### src/rtl/csa_slice_seq_ctrl.sv
// csa_slice_seq_ctrl: multi-cycle wide adder that reuses one external 4-bit
// carry-select slice. Operands arrive on a valid/ready handshake, are added one
// nibble per cycle LSB first with the carry held in a register, and the
// {cout,sum} result leaves on a second valid/ready handshake.
// Optional build macro CSA_EARLY_EXIT_EN: finish early once the remaining
// operand nibbles are zero and no carry is pending (results are unchanged).
module csa_slice_seq_ctrl #(
   parameter int WIDTH = 16
) (
   input  logic             clk,
   input  logic             rst_n,
   input  logic             in_valid,
   output logic             in_ready,
   input  logic [WIDTH-1:0] a,
   input  logic [WIDTH-1:0] b,
   input  logic             cin,
   output logic             out_valid,
   input  logic             out_ready,
   output logic [WIDTH-1:0] sum,
   output logic             cout,
   output logic             busy,
   output logic [3:0]       slc_a,
   output logic [3:0]       slc_b,
   output logic             slc_cin,
   input  logic [3:0]       slc_sum,
   input  logic             slc_cout
);

   localparam int NSLICE = WIDTH / 4;
   localparam int IDX_W  = (NSLICE > 1) ? $clog2(NSLICE) : 1;

   generate
      if ((WIDTH % 4) != 0 || WIDTH < 8) begin : g_bad_width
         $error("csa_slice_seq_ctrl: WIDTH must be a multiple of 4 and >= 8");
      end
   endgenerate

   typedef enum logic [1:0] {S_IDLE, S_RUN, S_DONE} state_t;

   state_t             state;
   logic [IDX_W-1:0]   idx;
   logic               carry;
   logic [WIDTH-1:0]   a_r;
   logic [WIDTH-1:0]   b_r;
   logic [WIDTH-1:0]   acc_r;   // partial sum built up during RUN
   logic [WIDTH-1:0]   sum_r;   // published result, only updated on RUN->DONE
   logic               cout_r;

   logic [IDX_W+1:0]   bit_pos;
   logic               last;
   logic               early_exit;
   logic [WIDTH-1:0]   acc_nxt;
   logic [WIDTH-1:0]   low_mask;

   assign bit_pos  = {idx, 2'b00};
   assign last     = (idx == IDX_W'(NSLICE - 1));
   assign low_mask = ~({WIDTH{1'b1}} << bit_pos);
   assign sum      = sum_r;
   assign cout     = cout_r;

`ifdef CSA_EARLY_EXIT_EN
   // Remaining operand bits all zero with no carry pending: nothing left to add
   always_comb begin
      early_exit = (state == S_RUN) && (idx != '0) && !carry &&
                   ((a_r >> bit_pos) == '0) && ((b_r >> bit_pos) == '0);
   end
`else
   assign early_exit = 1'b0;
`endif

   // Partial sum with the current slice result merged into its nibble
   always_comb begin
      acc_nxt              = acc_r;
      acc_nxt[bit_pos +: 4] = slc_sum;
   end

   // Slice is driven only while a nibble is actually being computed
   always_comb begin
      slc_a   = 4'd0;
      slc_b   = 4'd0;
      slc_cin = 1'b0;
      if (state == S_RUN && !early_exit) begin
         slc_a   = a_r[bit_pos +: 4];
         slc_b   = b_r[bit_pos +: 4];
         slc_cin = carry;
      end
   end

   // Sequencer FSM with registered handshake/status outputs
   always_ff @(posedge clk or negedge rst_n) begin
      if (!rst_n) begin
         state     <= S_IDLE;
         idx       <= '0;
         carry     <= 1'b0;
         a_r       <= '0;
         b_r       <= '0;
         acc_r     <= '0;
         sum_r     <= '0;
         cout_r    <= 1'b0;
         in_ready  <= 1'b1;
         out_valid <= 1'b0;
         busy      <= 1'b0;
      end else begin
         case (state)
            S_IDLE: begin
               if (in_valid && in_ready) begin
                  a_r      <= a;
                  b_r      <= b;
                  carry    <= cin;
                  idx      <= '0;
                  state    <= S_RUN;
                  in_ready <= 1'b0;
                  busy     <= 1'b1;
               end
            end
            S_RUN: begin
               if (early_exit) begin
                  sum_r     <= acc_r & low_mask;
                  cout_r    <= 1'b0;
                  state     <= S_DONE;
                  out_valid <= 1'b1;
               end else begin
                  acc_r <= acc_nxt;
                  carry <= slc_cout;
                  idx   <= idx + 1'b1;
                  if (last) begin
                     sum_r     <= acc_nxt;
                     cout_r    <= slc_cout;
                     state     <= S_DONE;
                     out_valid <= 1'b1;
                  end
               end
            end
            S_DONE: begin
               if (out_valid && out_ready) begin
                  state     <= S_IDLE;
                  out_valid <= 1'b0;
                  busy      <= 1'b0;
                  in_ready  <= 1'b1;
               end
            end
            default: begin
               state <= S_IDLE;
            end
         endcase
      end
   end

endmodule

### config.mk
export PLATFORM = ihp-sg13g2
export DESIGN_NAME = csa_slice_seq_ctrl
export DESIGN_NICKNAME = d
export VERILOG_FILES = /design/src/rtl/csa_slice_seq_ctrl.sv
export SDC_FILE = /design/constraint.sdc
export NUM_CORES = 1
export LEC_CHECK = 0
export BUFFER_PORTS_ARGS = -buffer_cell sg13g2_buf_2
export CORE_AREA = 24 24 115 154
export DETAILED_ROUTE_END_ITERATION = 8
export DIE_AREA = 0 0 139 178
export GPL_TIMING_DRIVEN = 0
export PLACE_DENSITY = 0.76
export SLEW_MARGIN = 40
export SYNTH_ARGS = -nofsm -noshare
export SYNTH_HDL_FRONTEND = slang
export SYNTH_SLANG_ARGS = --single-unit
### constraint.sdc
create_clock -name clk -period 0.85 [get_ports clk]
set_input_delay 0.0425 -clock clk [delete_from_list [all_inputs] [get_ports clk]]
set_output_delay 0.0425 -clock clk [all_outputs]
set_load 0.005 [all_outputs]
==> impl_metrics.toml, run 1 <==
[die]
fp.dieW_um = 139
io_pins = 71
start_util_pct = 47.8
core-area_um2 = 11300
tap_cells = 0
die-area_um2 = 24700
rows = 33
die_h_um = 178

[clock_network]
cts_root_buf = "buf_4"
htreeDepth = 4
cts_buffer_depth = 2
numCtsBuffers = 17
clkSlewWorstSetupHoldPaths_ps = 30
cts_sinks = 69
cts_tree = "built"
clk_latency_ps = 330

[critical_path]
r2r.worst_path.cells = 8
r2r_start = "state[0]"
cp_data_required_time_ps = 810
r2r_slack_ps = -190
crit_start = "idx[0]"
crit_type = "reg2out"
arrival_ps = 1070
r2r-end = "a_r[9]"
critPathLaunchType = "flop"
end_kind = "output pin"
cp_max_fo = 6

[sta]
whs_ps = 41.9
finalCritPeriodShare_pct = 131
skew_ps = 5.90
setup_viol = 74
hold_viol_final = 0
post-route-min-period_ps = 1110
rsz0062_at_grt = "yes"
timing.slew.headroom_pct = 90.9
tightest_slew_ps = 227
maxSlewViolCount = 0
max_clock_freq_mhz = 899
setup_slack_ps = -263
drv_fanout = 1

[grt]
grt_pass1_vias = 2364
overflow = 0
grt_usage_pct = 6.69
grt_max_degree = 17
antenna_found_initial = 0
grt_pass1_wl_mm = 17.5

[power]
powerDensity_nw_per_um2 = 1590
ir_worst_vdd_mv = 17.8
p_leak_nw = 291

[cells_and_area]
antenna_cells = 0
drive_gt1_share_pct = 36.2
final_nets = 417
instances_no_fill = 384
most-common-layout-cells = "buf_2, dfrbpq_1, mux2_1"
area_growth_pct = 50.9
mostFrequentLayoutCell = "buf_2"

[drt]
drc_errors = 0
dr.pass1.iters = 4
vias_per_cell = 5.56
drt_wl_total_mm = 11.6
drtIter0Drc = 71
wl_per_cell_um = 30.2
num_vias = 2134
ant_nets = 0

[logic_synthesis]
synth_comb_area_leader = "multiplexers"
synthXorXnorAreaFrac_pct = 0
syn-cell-area_um2 = 5410
synth_seq_area_share_pct = 62.5
yosysWarnings = 1
synth_fp_nets = 237
syn_inst = 195
yosys.area_share.simple_pct = 4.46
avgSynthCellArea_um2 = 27.7
synthMuxAreaShare_pct = 26.1
synth_cell_type_count = 23
synth_compound_area_share_pct = 2.88
ys_seq_elements = 69

[placed_design]
dp_cells = 284
io_buffer_count = 70
gp_congestion = 0.539
dpl.hpwl_mm = 8.01

[min_path]
hold_start = "in_valid"
hold_end = "busy"
hold_class = "in2reg"
min_path_cells = 4

[status]
run_status = "finished, violations left"
violations = "max-fanout violations, negative setup slack"

[flow_run]
max-cap-violations = 0
==> power breakdown <==
part	switching, W	internal [W]	total [W]
clock	0.000912	0.00146	0.00237
combinational	0.00106	0.00247	0.00354
sequential	0.000555	0.00651	0.00707
total	0.00253	0.0104	0.0130
==> critical path, cell delays in order, from the launching register on <==
cell and delay, ps:
dfrbpq_2 200, buf_8 90, buf_16 80, mux4_1 210, and2_1 70, buf_2 80
==> sequential cells by signal (all words and copies together), names as in the netlist <==
name / cells
idx: 2
busy: 1
in_ready: 1
carry: 1
b_r: 16
acc_r: 12
out_valid: 1
state: 2
cout: 1
sum: 16
a_r: 16
==> stage by stage <==
stage	setup WS [ps]	util (%)	total power (W)	setup TNS, ps	cell area, um^2
after CTS	-269	70.4	0.0128	-7170	7970
after global placement	-261	53.7	0.00954	-22590	6070
after floorplan	8.27	-	0.00868	0	5440
after global routing	-327	72.1	0.0136	-12570	8160
after detailed placement	-384	54.9	0.00970	-22800	6210
final	-263	72.1	0.0130	-9600	8160
==> Yosys cell counts (all sizes together) <==
| cell type | count | area share, % |
|---|---|---|
| or2 | 1 | 0.17 |
| mux2 | 61 | 20 |
| a21o | 2 | 0.47 |
| nand4 | 1 | 0.20 |
| inv | 4 | 0.47 |
| dfrbpq | 69 | 62 |
| nor3 | 1 | 0.30 |
| nand2 | 4 | 0.54 |
| nor2 | 2 | 0.34 |
| nand2b | 2 | 0.34 |
| mux4 | 8 | 5.6 |
| nand3b | 1 | 0.23 |
| nor2b | 3 | 0.50 |
| a22oi | 2 | 0.40 |
| buf | 11 | 3.6 |
| and2 | 11 | 1.8 |
| o21ai | 7 | 1.2 |
| a21oi | 5 | 0.84 |
==> kinds of logic (layout without fill, tap and decap cells) <==
kind of cell,Yosys count,after routing
multiplexers,69,69
flip-flops,69,69
AND/OR/NAND/NOR,26,26
AO/OA/AOI/OAI,16,16
buffers and inverters,15,204
==> timing repair <==
item,CTS,global route
gates cloned,0,0
hold buffers,40,0
hold endpoints to repair,53,0
pin swaps,11,5
setup buffers,28,13
gates resized for setup,59,24
setup endpoints to repair,78,83
==> routing by layer <==
layer / wire [um] / share of wire, % / vias up / GRT usage [%]
Metal5: 0 / 0 / - / 0
Metal4: 188 / 1.6 / 0 / 0.113
Metal3: 4770 / 41 / 35 / 9.77
Metal2: 6630 / 57 / 953 / 17.9
Metal1: - / - / 1146 / -
==> worst max-delay path by stage <==
stage,end,slack (ps),cells past startpoint
floorplan,sum[10],8,6
global placement,sum[15],-260,1
detailed placement,acc_r[3],-380,6
CTS,slc_b[0],-270,5
global route,slc_b[0],-330,5
finish,slc_b[2],-260,5
==> final cells by class <==
class / count / area [um^2]
Inverter: 4 / 34.5
Clock inverter: 11 / 59.9
Buffer: 8 / 223
Timing Repair Buffer: 164 / 2240
Multi-Input combinational cell: 111 / 1820
Sequential cell: 69 / 3390
Clock buffer: 17 / 392
Fill cell: 442 / 3160
Power figures use the tool's default switching activity.
==> inputs of run 2 (changes only) <==
==> constraint.sdc (replaced) <==
create_clock -name clk -period 1 [get_ports clk]
set_input_delay 0.05 -clock clk [delete_from_list [all_inputs] [get_ports clk]]
set_output_delay 0.05 -clock clk [all_outputs]
set_load 0.005 [all_outputs]
==> impl_metrics.toml, run 2 (synthesis gave the netlist of run 1 again) <==
[status]
run_status = "finished, violations left"
violations = "max-fanout violations, negative setup slack"

[sta]
skew_ps = 7.32
hold_viol_final = 0
post-route-min-period_ps = 1100
timing.slew.headroom_pct = 90.9
max_clock_freq_mhz = 907
drv_fanout = 1
finalCritPeriodShare_pct = 110
maxSlewViolCount = 0
tightest_slew_ps = 228
rsz0062_at_grt = "yes"
setup_tns_ps = -969
setup_viol = 17
setup_slack_ps = -102

[power]
powerDensity_nw_per_um2 = 1400
p_leak_nw = 304
ir_worst_vdd_mv = 19.9
power.total_w = 0.0107

[critical_path]
crit_chain = "buf_8 > buf_16 > mux4_1 > and2_1 > buf_2"
cp_data_required_time_ps = 950
cp_slowest_cell = "mux4_1"
crit_path_max_incr_delay_ps = 220
crit_start = "idx[0]"
cp_max_fo = 6
arrival_ps = 1050
end_kind = "output pin"
r2r_start = "idx[0]"
critPathLaunchType = "flop"
crit_type = "reg2out"

[grt]
grt_usage_pct = 6.35
antenna_found_initial = 0
overflow = 0
grt_pass1_vias = 2249
grt_pass1_wl_mm = 16.8
grt_max_degree = 17

[die]
die_h_um = 178
io_pins = 71
die-area_um2 = 24700
tap_cells = 0
start_util_pct = 47.8
core-area_um2 = 11300
rows = 33
fp.dieW_um = 139

[cells_and_area]
drive_gt1_share_pct = 33.5
fill_cells = 490
antenna_cells = 0
area_growth_pct = 42.2
final_nets = 400
most-common-layout-cells = "buf_2, dfrbpq_1, mux2_1"
final_cell_area_um2 = 7690
mostFrequentLayoutCell = "buf_2"

[placed_design]
gp_congestion = 0.532
place_area_um2 = 6170
dpl.hpwl_mm = 8.10
io_buffer_count = 70
place_ws_ps = -279

[flow_run]
max-cap-violations = 0

[clock_network]
clkSlewWorstSetupHoldPaths_ps = 30
cts_buffer_depth = 2
numCtsBuffers = 17
cts_tree = "built"
clk_latency_ps = 330
htreeDepth = 4
cts_root_buf = "buf_4"
cts_sinks = 69

[drt]
num_vias = 2076
dr.pass1.iters = 4
drt_wl_total_mm = 11.2
wl_per_cell_um = 30.4
ant_nets = 0
drtIter0Drc = 90
vias_per_cell = 5.66
drc_errors = 0

[min_path]
hold_start = "cin"
hold_class = "in2reg"
-- run 2: changes by cell type in the layout (fill, tap and decap cells not counted), sizes merged --
cell         change
dlygate4sd3      -1
buf             -16
-- run 2: where the power goes --
| group | total [W] | switching (W) | internal (W) |
|---|---|---|---|
| registers | 0.00599 | 0.000458 | 0.00554 |
| clock network | 0.00200 | 0.000763 | 0.00124 |
| logic | 0.00275 | 0.000879 | 0.00187 |
-- run 2: repair_timing --
action	4_1_cts	5_1_grt
gates resized for setup	31	9
hold endpoints to repair	52	0
pin swaps	8	2
hold buffers	39	0
setup endpoints to repair	58	47
setup buffers	10	7
gates cloned	0	0
-- run 2: path summary, 6_finish.rpt --
| kind | slack [ps] | end | cells past startpoint |
|---|---|---|---|
| max | -100 | slc_a[2] | 5 |
| min | 20 | carry | 4 |
| max reg2reg | -40 | sum[7] | 7 |
| min reg2reg | 310 | busy | 2 |
| max in group asynchronous | 390 | b_r[11] | 4 |
| min in group asynchronous | 50 | sum[5] | 2 |
-- run 2: routing by layer --
| layer | wire length, um | share of wire, % | global-route usage [%] |
|---|---|---|---|
| Metal2 | 6250 | 56 | 16.6 |
| Metal4 | 189 | 1.7 | 0.302 |
| Metal3 | 4710 | 42 | 9.49 |
| Metal5 | 0 | 0 | 0 |
-- run 2: per-stage QoR --
step / utilization (%) / instances / hold WS [ps]
global placement: 53.4 / 265 / 241
CTS: 66.8 / 360 / 4.91
detailed placement: 54.6 / 283 / 243
finish: 68.0 / 367 / 22.3
global route: 68.0 / 367 / 10.8
floorplan: - / 195 / 147
-- run 2: critical path: cells and delay by family, from the launching register on --
family	cells	cell delay, ps
flops	1	200
simple gates	1	80
mux	1	220
buf+inv	3	220
-- run 2: area by class of cell --
| class | count | area (um^2) | share of cell area [%] |
|---|---|---|---|
| sequential | 69 | 3390 | 44.0 |
| multi-input combinational | 111 | 1810 | 23.6 |
| timing repair buffer | 144 | 1780 | 23.1 |
| clock buffer | 17 | 392 | 5.09 |
| buffer | 11 | 236 | 3.07 |
| clock inverter | 11 | 59.9 | 0.778 |
| inverter | 4 | 29.0 | 0.377 |
==> inputs of run 3 (changes only) <==
--- a/config.mk
+++ b/config.mk
@@ -6,11 +6,10 @@
 export NUM_CORES = 1
 export LEC_CHECK = 0
 export BUFFER_PORTS_ARGS = -buffer_cell sg13g2_buf_2
-export CORE_AREA = 24 24 115 154
+export CORE_AREA = 24 24 131 176
 export DETAILED_ROUTE_END_ITERATION = 8
-export DIE_AREA = 0 0 139 178
+export DIE_AREA = 0 0 155 200
 export GPL_TIMING_DRIVEN = 0
-export PLACE_DENSITY = 0.76
 export SLEW_MARGIN = 40
 export SYNTH_ARGS = -nofsm -noshare
 export SYNTH_HDL_FRONTEND = slang
==> impl_metrics.toml, run 3 (synthesis gave the netlist of run 1 again) <==
[sta]
setup_slack_ps = -117
setup_viol = 16
hold_viol_final = 0
drv_fanout = 1
finalCritPeriodShare_pct = 112
max_clock_freq_mhz = 895
post-route-min-period_ps = 1120
rsz0062_at_grt = "yes"
maxSlewViolCount = 0
tightest_slew_ps = 259
timing.slew.headroom_pct = 89.7
skew_ps = 14.7

[clock_network]
cts_root_buf = "buf_8"
clkSlewWorstSetupHoldPaths_ps = 30
htreeDepth = 4
cts_sinks = 69
numCtsBuffers = 17
cts_tree = "built"
clk_latency_ps = 300
cts_buffer_depth = 2

[cells_and_area]
mostFrequentLayoutCell = "buf_2"
multiInputGateArea_um2 = 1810
fill_cells = 807
finish.utilization_pct = 51.7
seqCellArea_um2 = 3390
antenna_cells = 0
drive_gt1_share_pct = 34.4
area_growth_pct = 50.1
most-common-layout-cells = "buf_2, dfrbpq_1, mux2_1"
final_nets = 405

[grt]
grt_pass1_wl_mm = 17.2
grt_pass1_vias = 2318
overflow = 0
antenna_found_initial = 0
grt_usage_pct = 5.25
grt_max_degree = 17

[placed_design]
place_ws_ps = -329
gp_congestion = 0.513
io_buffer_count = 70
dpl.hpwl_mm = 8.63

[min_path]
min_path_cells = 4
hold_start = "cin"
hold_class = "in2reg"

[power]
p_int_w = 0.00981
switchingPower_w = 0.00230
p_leak_nw = 564
powerDensity_nw_per_um2 = 1490
p_seq_share_pct = 49.5
combPwrFrac_pct = 22.4
clockPowerShare_pct = 28.1
ir_worst_vdd_mv = 15.7
switching_share_pct = 19.0

[critical_path]
crit_type = "reg2reg"
endpoint = "sum[10]"
cp_max_fo = 8
critPathLaunchType = "flop"
crit_start = "idx[0]"
cp_data_required_time_ps = 1170
end_kind = "flop"
r2r-end = "sum[10]"
arrival_ps = 1290
r2r.worst_path.cells = 7
r2r_start = "idx[0]"
r2r_slack_ps = -120

[die]
die_h_um = 200
die-area_um2 = 31000
io_pins = 71
core-area_um2 = 15700
start_util_pct = 34.4
fp.dieW_um = 155
tap_cells = 0
rows = 39

[drt]
wl_per_cell_um = 30.8
ant_nets = 0
num_vias = 2026
drtIter0Drc = 110
vias_per_cell = 5.45
drt_wl_total_mm = 11.4
drc_errors = 0
dr.pass1.iters = 4

[flow_run]
max-cap-violations = 0

[status]
violations = "max-fanout violations, negative setup slack"
run_status = "finished, violations left"
## run 3: cell types whose count changed in the layout (fill, tap and decap cells not counted), sizes merged
cell / before / now
buf: 133 / 138
## run 3: how the worst min path moves through the flow
stage | endpoint | slack (ps)
2_1_floorplan | a_r[0] | 150
3_3_place_gp | b_r[5] | 240
3_5_place_dp | b_r[5] | 240
4_1_cts | carry | 30
5_1_grt | carry | 40
6_report | carry | 50
## run 3: layout make-up
type | instances | area share (%)
inverter | 4 | 0.425
clock buffer | 17 | 9.23
clock inverter | 11 | 0.737
multi-input combinational | 111 | 22.3
timing repair buffer | 149 | 22.6
buffer | 11 | 2.91
sequential | 69 | 41.7
## run 3: repair_timing
item,in CTS,in global routing
resized for setup,34,14
pin swaps,8,2
endpoints found under the setup margin,56,57
hold endpoints to repair,52,0
setup buffers,13,8
hold buffers,39,0
## run 3: routing by layer
layer   track usage, %  part of all wire [%]  wire length (um)  vias to the layer above
Metal5               0                     0                 0                        -
Metal4               0                  0.22                25                        0
Metal2            13.3                    56              6460                      901
Metal1               -                     -                 -                     1119
Metal3            8.25                    43              4970                        6
## run 3: worst max-delay path, stage by stage (launching register included)
cell and delay, ps:
dfrbpq_2 200, buf_2 120, and2_1 110, and2_1 110, buf_8 90, buf_8 70
buf_4 120, mux2_1 170
## run 3: power groups by stage
stage	Clock (W)	Sequential (W)	Combinational, W
floorplan	0	0.00591	0.00146
global placement	0	0.00603	0.00211
detailed placement	0	0.00606	0.00219
CTS	0.00345	0.00601	0.00266
global route	0.00358	0.00613	0.00297
finish	0.00341	0.00599	0.00271
## run 3: metrics by stage
step	cell area, um^2	instances	hold WS [ps]	TNS, ps	power (W)
CTS	7920	364	33.8	-1520	0.0121
floorplan	5410	195	147	0	0.00736
global route	8120	372	36.5	-3000	0.0127
finish	8120	372	54.9	-1420	0.0121
detailed placement	6180	284	243	-10600	0.00825
global placement	6040	265	242	-9840	0.00814
